## src/rtl/hazard_pkg.sv

```systemverilog
`default_nettype none
// ============================================================================
//  Module      : hazard_pkg
//  Description : Shared types and constants for the pipeline hazard unit:
//                FSM state encoding, EX operand forward-select encoding,
//                stall-length constants and the forward-select priority
//                function.
//  Revision    : 1.0 - initial release
// ============================================================================
package hazard_pkg;

    // Stall-control FSM states
    typedef enum logic [0:0] {
        ST_RUN   = 1'b0,
        ST_STALL = 1'b1
    } state_t;

    // EX operand source select
    typedef enum logic [1:0] {
        FWD_RF  = 2'b00,
        FWD_WB  = 2'b01,
        FWD_MEM = 2'b10
    } fwd_sel_t;

    // Stall lengths in cycles
    localparam logic [1:0] C_STALL_LEN_0 = 2'd0;
    localparam logic [1:0] C_STALL_LEN_1 = 2'd1;
    localparam logic [1:0] C_STALL_LEN_2 = 2'd2;

    // Operand select for the next EX stage. The producer now in ID_EX will sit
    // in EX_MEM next cycle, so it is the youngest value and wins over the
    // producer now in EX_MEM (which moves on to MEM_WB).
    function automatic fwd_sel_t fwd_select(
        input logic match_ex,
        input logic wr_ex,
        input logic match_mem,
        input logic wr_mem
    );
        if (match_ex && wr_ex) begin
            return FWD_MEM;
        end else if (match_mem && wr_mem) begin
            return FWD_WB;
        end else begin
            return FWD_RF;
        end
    endfunction

endpackage : hazard_pkg
`default_nettype wire

```

## src/rtl/hazard_detect.sv

```systemverilog
`default_nettype none
// ============================================================================
//  Module      : hazard_detect
//  Description : Combinational hazard classification. Flags load-use,
//                branch-on-ALU/load-result and branch-after-load hazards and
//                reports the stall length required.
//  Revision    : 1.0 - initial release
// ============================================================================
module hazard_detect (
    input  logic       zero1,
    input  logic       zero2,
    input  logic       zero3,
    input  logic       zero4,
    input  logic       ID_EX_MemRead,
    input  logic       ID_EX_RegWrite,
    input  logic       EX_MEM_MemRead,
    input  logic       IF_ID_Branch,
    output logic       stall_req,
    output logic [1:0] stall_len
);
    import hazard_pkg::*;

    logic w_load_use;
    logic w_br_on_ex;
    logic w_br_after_load;

    // A branch compares in ID, so it waits for an ALU result one cycle and a
    // load result two cycles; plain instructions only wait on a load.
    assign w_load_use      = (zero1 | zero2) & ID_EX_MemRead & ID_EX_RegWrite & ~IF_ID_Branch;
    assign w_br_on_ex      = IF_ID_Branch & (zero1 | zero2) & ID_EX_RegWrite;
    assign w_br_after_load = IF_ID_Branch & (zero3 | zero4) & EX_MEM_MemRead;

    // Longest applicable stall wins
    always_comb begin
        stall_req = w_load_use | w_br_on_ex | w_br_after_load;
        stall_len = C_STALL_LEN_0;
        if (w_br_on_ex && ID_EX_MemRead) begin
            stall_len = C_STALL_LEN_2;
        end else if (stall_req) begin
            stall_len = C_STALL_LEN_1;
        end
    end

endmodule : hazard_detect
`default_nettype wire

```

## src/rtl/hazard_ctrl.sv

```systemverilog
`default_nettype none
// ============================================================================
//  Module      : hazard_ctrl
//  Description : Pipeline hazard control. Stalls PC/IF_ID and inserts ID_EX
//                bubbles for data hazards, flushes IF_ID on taken branches,
//                and generates registered EX forwarding selects plus
//                combinational ID branch-comparator forwarding.
//  Options     : HAZARD_PERF_CNT_EN - adds saturating 32-bit stall_cycles and
//                flush_count outputs.
//  Revision    : 1.0 - initial release
// ============================================================================
module hazard_ctrl (
    input  logic        clk,
    input  logic        rst,
    input  logic        zero1,
    input  logic        zero2,
    input  logic        zero3,
    input  logic        zero4,
    input  logic        zeroa,
    input  logic        zerob,
    input  logic        ID_EX_MemRead,
    input  logic        ID_EX_RegWrite,
    input  logic        EX_MEM_MemRead,
    input  logic        EX_MEM_RegWrite,
    input  logic        MEM_WB_RegWrite,
    input  logic        IF_ID_Branch,
    input  logic        branch_taken,
    output logic        PC_write,
    output logic        IF_ID_write,
    output logic        ID_EX_bubble,
    output logic        IF_ID_flush,
    output logic [1:0]  ForwardA,
    output logic [1:0]  ForwardB,
    output logic        BrFwdA,
    output logic        BrFwdB
`ifdef HAZARD_PERF_CNT_EN
    ,
    output logic [31:0] stall_cycles,
    output logic [31:0] flush_count
`endif
);
    import hazard_pkg::*;

    state_t     r_state;
    state_t     w_state_nxt;
    logic [1:0] r_cnt;
    logic [1:0] w_cnt_nxt;
    fwd_sel_t   r_fwd_a;
    fwd_sel_t   r_fwd_b;
    logic       w_stall_req;
    logic [1:0] w_stall_len;
    logic       w_stall;
    logic       w_flush;
    logic       w_unused_wb;

    // The register file is write-first, so MEM_WB matches never need a bypass
    assign w_unused_wb = zeroa | zerob | MEM_WB_RegWrite;

    hazard_detect u_detect (
        .zero1          (zero1),
        .zero2          (zero2),
        .zero3          (zero3),
        .zero4          (zero4),
        .ID_EX_MemRead  (ID_EX_MemRead),
        .ID_EX_RegWrite (ID_EX_RegWrite),
        .EX_MEM_MemRead (EX_MEM_MemRead),
        .IF_ID_Branch   (IF_ID_Branch),
        .stall_req      (w_stall_req),
        .stall_len      (w_stall_len)
    );

    // FSM state and remaining-stall counter
    always_ff @(posedge clk or posedge rst) begin
        if (rst) begin
            r_state <= ST_RUN;
            r_cnt   <= 2'd0;
        end else begin
            r_state <= w_state_nxt;
            r_cnt   <= w_cnt_nxt;
        end
    end

    // Next state and stall decision. The request cycle itself is the first
    // stalled cycle, so a 1-cycle stall completes in RUN and only longer
    // stalls enter STALL carrying the extra cycles in cnt. Requests seen in
    // STALL are ignored; the last STALL cycle is the one where cnt drops to 0.
    always_comb begin
        w_state_nxt = r_state;
        w_cnt_nxt   = r_cnt;
        w_stall     = 1'b0;
        w_flush     = 1'b0;
        case (r_state)
            ST_RUN: begin
                if (w_stall_req) begin
                    w_stall = 1'b1;
                    if (w_stall_len > C_STALL_LEN_1) begin
                        w_state_nxt = ST_STALL;
                        w_cnt_nxt   = w_stall_len - 2'd1;
                    end
                end else begin
                    w_flush = IF_ID_Branch & branch_taken;
                end
            end
            ST_STALL: begin
                w_stall   = 1'b1;
                w_cnt_nxt = (r_cnt != 2'd0) ? r_cnt - 2'd1 : 2'd0;
                if (w_cnt_nxt == 2'd0) begin
                    w_state_nxt = ST_RUN;
                end
            end
            default: begin
                w_state_nxt = ST_RUN;
                w_cnt_nxt   = 2'd0;
            end
        endcase
    end

    assign PC_write     = ~w_stall;
    assign IF_ID_write  = ~w_stall;
    assign ID_EX_bubble = w_stall;
    assign IF_ID_flush  = w_flush;

    // Registered EX forwarding selects; a bubble carries no operands
    always_ff @(posedge clk or posedge rst) begin
        if (rst) begin
            r_fwd_a <= FWD_RF;
            r_fwd_b <= FWD_RF;
        end else if (w_stall) begin
            r_fwd_a <= FWD_RF;
            r_fwd_b <= FWD_RF;
        end else begin
            r_fwd_a <= fwd_select(zero1, ID_EX_RegWrite, zero3, EX_MEM_RegWrite);
            r_fwd_b <= fwd_select(zero2, ID_EX_RegWrite, zero4, EX_MEM_RegWrite);
        end
    end

    assign ForwardA = r_fwd_a;
    assign ForwardB = r_fwd_b;

    // Branch comparator bypass from EX_MEM; load data there is not ready yet
    assign BrFwdA = IF_ID_Branch & zero3 & EX_MEM_RegWrite & ~EX_MEM_MemRead;
    assign BrFwdB = IF_ID_Branch & zero4 & EX_MEM_RegWrite & ~EX_MEM_MemRead;

`ifdef HAZARD_PERF_CNT_EN
    logic [31:0] r_stall_cycles;
    logic [31:0] r_flush_count;

    // Saturating performance counters
    always_ff @(posedge clk or posedge rst) begin
        if (rst) begin
            r_stall_cycles <= 32'd0;
            r_flush_count  <= 32'd0;
        end else begin
            if (w_stall && (r_stall_cycles != 32'hFFFF_FFFF)) begin
                r_stall_cycles <= r_stall_cycles + 32'd1;
            end
            if (w_flush && (r_flush_count != 32'hFFFF_FFFF)) begin
                r_flush_count <= r_flush_count + 32'd1;
            end
        end
    end

    assign stall_cycles = r_stall_cycles;
    assign flush_count  = r_flush_count;
`endif

endmodule : hazard_ctrl
`default_nettype wire

```

## config.mk

```make
export PLATFORM = ihp-sg13g2
export DESIGN_NAME = hazard_ctrl
export DESIGN_NICKNAME = d
export VERILOG_FILES = /design/src/rtl/hazard_pkg.sv /design/src/rtl/hazard_detect.sv /design/src/rtl/hazard_ctrl.sv
export SDC_FILE = /design/constraint.sdc
export NUM_CORES = 1
export LEC_CHECK = 0
export BUFFER_PORTS_ARGS = -buffer_cell sg13g2_buf_4
export CAP_MARGIN = 25
export CORE_AREA = 18 18 81 84
export CTS_BUF_LIST = sg13g2_buf_2
export CTS_CLUSTER_SIZE = 7
export DETAILED_ROUTE_END_ITERATION = 12
export DIE_AREA = 0 0 99 102
export SYNTH_ARGS = -nofsm -noshare
export SYNTH_HDL_FRONTEND = slang
export SYNTH_SLANG_ARGS = --single-unit
```

## constraint.sdc

```tcl
create_clock -name clk -period 0.8 [get_ports clk]
set_input_delay 0.04 -clock clk [delete_from_list [all_inputs] [get_ports clk]]
set_output_delay 0.04 -clock clk [all_outputs]
set_load 0.02 [all_outputs]
```

==> impl_metrics.py, run 1 <==
metrics = {
    "timing": {
        "rsz0062_at_grt": "true",
        "fin_setup_tns_ns": 0,
        "drv_fanout": 0,
        "fmax_mhz": 1310,
        "finClkSkew_ns": 0.000111,
        "hold_viol": 0,
        "period_needed_ns": 0.761,
        "finalSetupViolations": 0,
        "finalMaxSlewViolations": 0,
        "slew_headroom_pct": 90.1,
        "fin_crit_sh_pct": 95.2,
        "tightest_slew_ns": 0.248,
    },
    "route": {
        "drtAntennaViolNets": 0,
        "vias_per_cell": 4.99,
        "wirelength_mm": 1.52,
        "post-route-drc-count": 0,
        "wl_per_cell_um": 22.0,
        "drtIter0Drc": 8,
        "first_pass_iters": 2,
        "route.vias.total": 344,
    },
    "floorplanning": {
        "placeableCoreArea_um2": 4010,
        "rows": 17,
        "die_w_um": 99,
        "fp.dieArea_um2": 10100,
        "ios": 25,
        "start_util_pct": 15.8,
        "die_h_um": 102,
        "taps": 0,
    },
    "synth": {
        "synth-xor-area-share_pct": 0,
        "ys_ff_latch": 7,
        "synth_compound_area_share_pct": 8.02,
        "postSynthCellCount": 42,
        "synth_area_um2": 633,
        "ys_seq_area_share_pct": 54.2,
        "synth_top_cells_by_count": "8 x nor2_1, 7 x dfrbpq_1, 6 x nand2_1, 6 x nor3_1, 4 x nand2b_1",
        "synth_comb_area_leader": "simple AND/OR/NAND/NOR gates",
        "synth_most_common_cell": "nor2_1",
        "synthMuxAreaShare_pct": 0,
        "synth_flop_cell": "dfrbpq_1",
        "synth_top_area_share_pct": 54.2,
        "synth_area_leader_cell": "dfrbpq_1",
        "syn_nets": 57,
        "synth-simple-area-share_pct": 35.0,
        "yosysWarnings": 1,
        "synth_area_leaders": "dfrbpq_1 54%, nor2_1 9.2%, nor3_1 8.6%, nand2_1 6.9%, nand2b_1 5.7%",
        "ys_types": 12,
        "syn_area_per_cell_um2": 15.1,
    },
    "global_routing": {
        "grt-ovfl-total": 0,
        "antenna_found_initial": 0,
        "grt_max_degree": 8,
        "grt_pass1_vias": 403,
        "track_usage_pct": 2.34,
        "grt_pass1_wl_mm": 2.42,
    },
    "setup_path": {
        "timing.rr.start": "r_state",
        "cpMaxStageDelayCell": "dfrbpq_2",
        "critPathRequiredTime_ns": 0.76,
        "crit_chain": "inv_2, o21ai_1, or2_1, buf_4",
        "critical_path.endpoint_type": "primary output",
        "r2r-end": "r_state",
        "max_stage_delay_ns": 0.19,
        "worst_setup_path_start_kind": "flip-flop",
        "rrSetupSlack_ns": 0.08,
        "cp.arrival_ns": 0.72,
        "rr_worst_depth": 4,
        "worstSetupPathType": "reg -> out",
        "critPathMaxFanout": 4,
    },
    "pwr": {
        "internal_power_w": 0.000663,
        "p_per_area_nw_per_um2": 807,
        "seqPwrFrac_pct": 62.5,
        "leakagePower_nw": 192,
        "power_switching_share_pct": 18.9,
        "vdd_drop_max_mv": 1.30,
        "clkPwrFrac_pct": 18.6,
        "comb_power_share_pct": 19.0,
        "p_sw_w": 0.000154,
    },
    "layout": {
        "layout.cells.non_filler": 69,
        "syn_to_final_growth_pct": 59.9,
        "drive_above_1_share_pct": 46.4,
        "final_nets": 85,
        "multiInputGateArea_um2": 294,
        "seq_area_um2": 345,
        "antenna_cells": 0,
        "fillCellCount": 290,
    },
    "clock_network": {
        "clk_latency_ns": 0.14,
        "cts_tree": "built",
        "clk_pin_slew_ns": 0.04,
        "ctsHtreeMaxLevel": 1,
        "clock_path_buffers": 2,
        "numCtsBuffers": 3,
        "clock_sinks": 7,
        "cts_root_buf": "buf_2",
        "holdBufCountCts": 0,
    },
    "hold_path": {
        "min_path_cells": 3,
        "hold_path.class": "in -> reg",
        "min_to": "ForwardA[1]",
        "worstHoldStart": "ID_EX_RegWrite",
    },
    "placed_design": {
        "dp_hpwl_mm": 1.33,
        "place_inst": 63,
        "io_buffers": 21,
        "gp_routability_congestion": 0.513,
    },
    "run_status": {
        "outcome": "complete, no violations",
    },
    "run": {
        "maxCapViolCount": 0,
    },
}
how the worst max path moves through the flow:
stage | slack (ns) | startpoint | endpoint
2_1_floorplan | 0.03 | r_state | PC_write
3_3_place_gp | 0.09 | zero1 | IF_ID_flush
3_5_place_dp | 0.08 | IF_ID_Branch | ID_EX_bubble
4_1_cts | -0.005 | r_state | IF_ID_write
5_1_grt | -0.02 | r_state | ID_EX_bubble
6_report | 0.04 | r_state | ID_EX_bubble
power groups by stage:
stage / logic, W / clock network (W) / registers (W)
3_3_place_gp: 0.000145 / 0 / 0.000515
5_1_grt: 0.000168 / 0.000172 / 0.000512
3_5_place_dp: 0.000148 / 0 / 0.000515
6_report: 0.000155 / 0.000152 / 0.000510
2_1_floorplan: 0.0000582 / 0 / 0.000520
4_1_cts: 0.000150 / 0.000153 / 0.000510
cell families after synthesis:
family,after synthesis
compound gates,5
buf+inv,3
flops,7
simple gates,27
worst max-delay path, delay by kind of cell (launching register included):
kind                   cells  cell delay, ns
buffers and inverters      2            0.12
flip-flops                 1            0.19
AND/OR/NAND/NOR            1            0.14
AO/OA/AOI/OAI              1            0.12
cell type report:
class	count	area share, %
Timing Repair Buffer	24	32.4
Inverter	2	1.25
Clock buffer	3	2.69
Clock inverter	1	0.538
Multi-Input combinational cell	32	29.0
Sequential cell	7	34.1
metrics by stage:
stage	power [W]	hold slack (ns)	utilization, %	worst slack [ns]	cell area (µm²)
6_report	0.000817	0.0673	25.2	0.0387	1010
5_1_grt	0.000852	0.0562	25.2	-0.0178	1010
4_1_cts	0.000813	0.0633	24.4	-0.00473	978
3_5_place_dp	0.000663	0.219	23.4	0.0796	938
3_3_place_gp	0.000659	0.216	23.4	0.0904	938
2_1_floorplan	0.000578	0.137	-	0.0297	633
sequential cells by signal, indices dropped and copies added, names as in the netlist:
register	cells
ForwardA	2
ForwardB	2
r_cnt	2
r_state	1
layer usage:
metal / routed length, µm / share of wire [%] / global-route usage [%]
Metal2: 667 / 44 / 4.84
Metal3: 850 / 56 / 4.50
Metal5: 0 / 0 / 0
Metal4: 0 / 0 / 0
cells in the final DEF (no fill, tap or decap):
cell type   n
nor3_1      4
a21o_1      1
dfrbpq_2    1
nor2_2      2
inv_1       2
nand2_2     1
nand2_1     6
buf_4      21
dfrbpq_1    6
buf_1       2
nand2b_1    4
nor2_1      6
or2_1       2
buf_2       4
inv_2       1
o21ai_1     3
a22oi_1     1
nor3_2      2
what timing repair did:
action,in CTS,in global routing
resized for setup,0,7
pin swaps,1,2
setup buffers,1,1
setup endpoints to repair,4,5
gates cloned,0,0
Power figures use the tool's default switching activity.
==> run 2: changes to the inputs <==
--- a/config.mk
+++ b/config.mk
@@ -14,4 +14,5 @@
 export DIE_AREA = 0 0 99 102
 export SYNTH_ARGS = -nofsm -noshare
 export SYNTH_HDL_FRONTEND = slang
+export SYNTH_HIERARCHICAL = 1
 export SYNTH_SLANG_ARGS = --single-unit
==> run 2 against run 1 <==
  * The flow now finishes with violations (setup timing)
  * Clock power is essentially flat
  * Count of clock-buffer cells in the layout is the same
  * Final area grew 30%
  * Largest cell class is now buffers
  * Highest routed layer is now Metal4
==> impl_metrics.py, run 2 <==
metrics = {
    "timing": {
        "setup_ws_ns": -0.0715,
        "drv_fanout": 0,
        "tightest_slew_ns": 0.180,
        "rsz0062_at_grt": "true",
        "hold_viol": 0,
        "period_needed_ns": 0.872,
        "fin_crit_sh_pct": 109,
        "finClkSkew_ns": 0.000186,
        "fmax_mhz": 1150,
        "finalSetupViolations": 6,
        "slew_headroom_pct": 92.8,
        "finalMaxSlewViolations": 0,
    },
    "setup_path": {
        "cpLargestDelayFamily": "simple AND/OR/NAND/NOR gates",
        "rrSetupSlack_ns": 0.07,
        "max_stage_delay_ns": 0.18,
        "rr_worst_depth": 5,
        "critPathMaxFanout": 3,
        "crit_chain": "buf_16, o21ai_1, or2_1, a22oi_1, or2_2, inv_4, and3_2, buf_8",
        "timing.rr.start": "r_state",
        "critical_path.endpoint_type": "primary output",
        "cpMaxStageDelayCell": "or2_2",
        "critPathRequiredTime_ns": 0.76,
        "worst_setup_path_start_kind": "primary input",
        "r2r-end": "ForwardA[1]",
        "cp.arrival_ns": 0.83,
        "worstSetupPathType": "in -> out",
        "worst-path-buf-inv": 3,
    },
    "layout": {
        "syn_to_final_growth_pct": 88.3,
        "drive_above_1_share_pct": 44.0,
        "antenna_cells": 0,
        "final_nets": 100,
        "utilization_pct": 32.7,
        "final_cell_mix": "16 x buf_4, 8 x buf_1, 7 x dfrbpq_1",
        "layout_commonest_cell": "buf_4",
    },
    "hold_path": {
        "worstHoldStart": "EX_MEM_RegWrite",
        "min_path_cells": 3,
        "hold_path.class": "in -> reg",
        "min_to": "ForwardA[0]",
    },
    "global_routing": {
        "grt_pass1_wl_mm": 2.92,
        "track_usage_pct": 2.83,
        "antenna_found_initial": 0,
        "grt_max_degree": 8,
        "grt-ovfl-total": 0,
        "grt_pass1_vias": 435,
    },
    "clock_network": {
        "clk_pin_slew_ns": 0.04,
        "clock_sinks": 7,
        "cts_tree": "built",
        "cts_root_buf": "buf_2",
        "ctsHtreeMaxLevel": 1,
        "clk_latency_ns": 0.15,
        "numCtsBuffers": 3,
        "clock_path_buffers": 2,
    },
    "synth": {
        "synth_area_um2": 697,
        "synth_area_leader_cell": "dfrbpq_1",
        "ys_types": 18,
        "yosysWarnings": 4,
        "postSynthCellCount": 46,
        "synth_flop_cell": "dfrbpq_1",
        "syn_area_per_cell_um2": 15.1,
        "synth-simple-area-share_pct": 27.9,
        "synthMuxAreaShare_pct": 5.21,
        "synth-xor-area-share_pct": 0,
        "synth_compound_area_share_pct": 11.2,
        "synth_comb_area_leader": "simple AND/OR/NAND/NOR gates",
        "synth_area_leaders": "dfrbpq_1 49%, nand2b_1 6.5%, o21ai_1 6.5%, and2_1 5.2%, mux2_1 5.2%",
        "ys_seq_area_share_pct": 49.2,
        "synth_most_common_cell": "dfrbpq_1",
        "syn_nets": 61,
        "synth_top_cells_by_count": "7 x dfrbpq_1, 5 x inv_1, 5 x nand2b_1, 5 x o21ai_1",
        "synth_top_area_share_pct": 49.2,
        "ys_ff_latch": 7,
    },
    "pwr": {
        "leakagePower_nw": 184,
        "total_power_w": 0.000954,
        "p_per_area_nw_per_um2": 727,
        "vdd_drop_max_mv": 4.04,
    },
    "route": {
        "route.vias.total": 428,
        "first_pass_iters": 2,
        "drtAntennaViolNets": 0,
        "wirelength_mm": 1.84,
        "post-route-drc-count": 0,
        "wl_per_cell_um": 21.9,
        "drtIter0Drc": 41,
        "vias_per_cell": 5.10,
    },
    "floorplanning": {
        "ios": 25,
        "placeableCoreArea_um2": 4010,
        "die_h_um": 102,
        "die_w_um": 99,
        "start_util_pct": 17.4,
        "rows": 17,
        "fp.dieArea_um2": 10100,
        "taps": 0,
    },
    "run_status": {
        "violations": "setup timing",
        "outcome": "finished, violations left",
    },
    "placed_design": {
        "gp_routability_congestion": 0.536,
        "dp_hpwl_mm": 1.46,
        "io_buffers": 21,
    },
    "run": {
        "maxCapViolCount": 0,
    },
}
run 2: final cells by class:
cell class / count / area, µm²
fill: 254 / 2700
inverter: 6 / 38.1
multi-input combinational: 32 / 327
clock buffer: 3 / 27.2
clock inverter: 1 / 5.44
timing repair buffer: 35 / 572
sequential: 7 / 343
run 2: metrics by stage:
step	std cells	instance area, µm²	setup slack (ns)	TNS, ns	hold slack, ns
after floorplan	46	697	-0.0510	-0.193	0.141
after global placement	73	1050	-0.0857	-0.371	0.230
after detailed placement	73	1050	-0.0981	-0.522	0.231
after CTS	83	1170	-0.0282	-0.0878	0.0734
after global routing	84	1310	-0.105	-0.536	0.0885
final	84	1310	-0.0715	-0.264	0.0878
run 2: how the worst max path moves through the flow:
stage                from           to  slack [ns]  cells past startpoint
floorplan           zero2  IF_ID_flush       -0.05                      6
global placement    zero2  IF_ID_flush       -0.09                      8
detailed placement  zero2  IF_ID_flush        -0.1                      8
CTS                 zero1  IF_ID_flush       -0.03                      8
global route        zero2  IF_ID_flush       -0.11                      8
finish              zero2  IF_ID_flush       -0.07                      8
run 2: kinds of logic (layout without fill, tap and decap cells):
| group | count (synthesis) | in the layout |
|---|---|---|
| buf+inv | 7 | 45 |
| mux | 2 | 2 |
| flops | 7 | 7 |
| simple gates | 22 | 22 |
| compound gates | 8 | 8 |
run 2: power breakdown:
group | switching, W | total, W | internal, W
logic | 0.000102 | 0.000267 | 0.000165
clock network | 0.0000737 | 0.000151 | 0.0000775
registers | 0.00000925 | 0.000535 | 0.000526
total | 0.000185 | 0.000954 | 0.000768
run 2: worst register-to-register path, stage by stage, from the launching register on:
cell and delay (ns):
dfrbpq_1 0.20, or2_2 0.17, inv_4 0.04, buf_1 0.07
buf_2 0.07, and2_1 0.08
run 2: metal layers:
layer | GRT usage [%] | routed length [µm] | up-vias
Metal1 | - | - | 231
Metal2 | 7.19 | 948 | 189
Metal3 | 4.38 | 865 | 8
Metal4 | 0 | 23 | 0
Metal5 | 0 | 0 | -
run 2: repair_timing:
action / 4_1_cts / 5_1_grt
pin swaps: 4 / 5
hold buffers: 0 / 0
gates resized for setup: 5 / 14
setup buffers: 6 / 4
setup endpoints to repair: 3 / 10
==> run 3: changes to the inputs <==
--- a/config.mk
+++ b/config.mk
@@ -12,6 +12,8 @@
 export CTS_CLUSTER_SIZE = 7
 export DETAILED_ROUTE_END_ITERATION = 12
 export DIE_AREA = 0 0 99 102
+export RECOVER_POWER = 100
+export SETUP_SLACK_MARGIN = 0.15
 export SYNTH_ARGS = -nofsm -noshare
 export SYNTH_HDL_FRONTEND = slang
 export SYNTH_HIERARCHICAL = 1
==> run 3 against run 2 <==
  * The flow still finishes with violations (setup timing)
  * Via count is 5.8% lower
  * Die area stayed put
  * Critical endpoint unchanged
  * Register-to-register slack worse by 0.04 ns
  * Largest power group unchanged
==> impl_metrics.py, run 3 (synthesized netlist as in run 2, its figures left out) <==
metrics = {
    "run_status": {
        "outcome": "finished, violations left",
        "violations": "setup timing",
    },
    "global_routing": {
        "track_usage_pct": 2.60,
        "grt_pass1_wl_mm": 2.76,
        "grt-ovfl-total": 0,
        "grt_max_degree": 8,
        "antenna_found_initial": 0,
        "grt_pass1_vias": 451,
    },
    "route": {
        "post-route-drc-count": 0,
        "first_pass_iters": 2,
        "metal2_length_um": 893,
        "wl_metal3_um": 851,
        "wl_per_cell_um": 20.8,
        "drtIter0Drc": 25,
        "wirelength_mm": 1.74,
        "drtAntennaViolNets": 0,
        "route.vias.total": 403,
        "vias_per_cell": 4.80,
        "wl_metal4_um": 0,
    },
    "setup_path": {
        "r2r-end": "ForwardB[1]",
        "critical_path.endpoint_type": "primary output",
        "timing.rr.start": "r_state",
        "worst_setup_path_start_kind": "primary input",
        "critPathRequiredTime_ns": 0.76,
        "cp.arrival_ns": 0.83,
        "critPathMaxFanout": 3,
        "rr_worst_depth": 6,
        "worstSetupPathType": "in -> out",
        "crit_start": "zero1",
        "rrSetupSlack_ns": 0.03,
        "endpoint": "IF_ID_flush",
    },
    "run": {
        "maxCapViolCount": 0,
    },
    "clock_network": {
        "ctsHtreeMaxLevel": 1,
        "cts_root_buf": "buf_2",
        "holdBufCountCts": 0,
        "clk_latency_ns": 0.15,
        "clock_path_buffers": 2,
        "clock_sinks": 7,
        "cts_tree": "built",
        "clk_pin_slew_ns": 0.04,
        "numCtsBuffers": 3,
    },
    "layout": {
        "layout_commonest_cell": "buf_1",
        "drive_above_1_share_pct": 31.0,
        "final_nets": 100,
        "layout.cells.non_filler": 84,
        "antenna_cells": 0,
        "final_cell_mix": "16 x buf_1, 8 x buf_4, 7 x dfrbpq_1, 7 x buf_2, 6 x inv_1",
        "final_area_um2": 1170,
        "syn_to_final_growth_pct": 68.2,
        "utilization_pct": 29.2,
    },
    "timing": {
        "finClkSkew_ns": 0.000774,
        "slew_headroom_pct": 92.4,
        "rsz0062_at_grt": "true",
        "fin_crit_sh_pct": 108,
        "hold_slack_ns": 0.0764,
        "drv_fanout": 0,
        "period_needed_ns": 0.866,
        "tightest_slew_ns": 0.191,
        "hold_viol": 0,
        "fmax_mhz": 1150,
        "finalMaxSlewViolations": 0,
        "fin_setup_tns_ns": -0.324,
        "setup_ws_ns": -0.0662,
        "finalSetupViolations": 9,
    },
    "placed_design": {
        "dp_hpwl_mm": 1.40,
        "place_inst": 73,
        "gp_routability_congestion": 0.528,
        "placed_area_um2": 1050,
        "io_buffers": 21,
    },
    "floorplanning": {
        "placeableCoreArea_um2": 4010,
        "die_w_um": 99,
        "rows": 17,
        "die_h_um": 102,
        "ios": 25,
        "start_util_pct": 17.4,
        "taps": 0,
        "fp.dieArea_um2": 10100,
    },
    "pwr": {
        "leakagePower_nw": 186,
        "vdd_drop_max_mv": 4.33,
        "p_per_area_nw_per_um2": 773,
    },
    "hold_path": {
        "hold_path.class": "in -> reg",
    },
}
[run 3: cell count changes in the layout (fill, tap and decap cells not counted)]
cell	change
buf_1	+8
nor3_1	+2
buf_2	+1
buf_4	-8
nor3_2	-2
dlygate4sd2_1	+1
buf_16	-2
[run 3: metrics by stage]
| step | setup slack [ns] | total power (W) |
|---|---|---|
| 3_3_place_gp | -0.118 | 0.000720 |
| 2_1_floorplan | -0.0510 | 0.000633 |
| 4_1_cts | -0.0553 | 0.000922 |
| 3_5_place_dp | -0.120 | 0.000727 |
| 5_1_grt | -0.133 | 0.000951 |
| 6_report | -0.0662 | 0.000906 |
[run 3: report_power, final]
part	internal [W]	switching, W	total, W
sequential	0.000526	0.00000774	0.000533
clock	0.0000776	0.0000762	0.000154
combinational	0.000125	0.0000936	0.000219
total	0.000729	0.000178	0.000906
[run 3: timing repair]
action | in CTS | in global routing
setup buffers | 7 | 0
endpoints found under the setup margin | 10 | 11
pin swaps | 5 | 1
resized for setup | 9 | 2
gates cloned | 0 | 0
[run 3: cell type report]
class	instances	area [µm²]
sequential	7	343
multi-input combinational	32	312
timing repair buffer	35	446
clock inverter	1	5.44
inverter	6	38.1
fill	275	2840
clock buffer	3	27.2
[run 3: routing by layer]
metal / part of all wire (%) / global-route usage (%)
Metal4: 0 / 0
Metal3: 49 / 4.27
Metal2: 51 / 6.30
Metal5: 0 / 0
[run 3: worst min path at each step]
stage | to | start | cells past startpoint
2_1_floorplan | ForwardA[0] | EX_MEM_RegWrite | 2
3_3_place_gp | ForwardB[0] | EX_MEM_RegWrite | 3
3_5_place_dp | ForwardA[0] | EX_MEM_RegWrite | 3
4_1_cts | ForwardA[0] | EX_MEM_RegWrite | 3
5_1_grt | ForwardA[0] | EX_MEM_RegWrite | 3
6_report | ForwardA[0] | EX_MEM_RegWrite | 3
[run 3: critical path: stages]
cell and delay (ns):
buf_16 0.06, o21ai_1 0.13, or2_1 0.11, a22oi_1 0.08, or2_2 0.17, inv_4 0.03, and3_2 0.13, buf_8 0.08
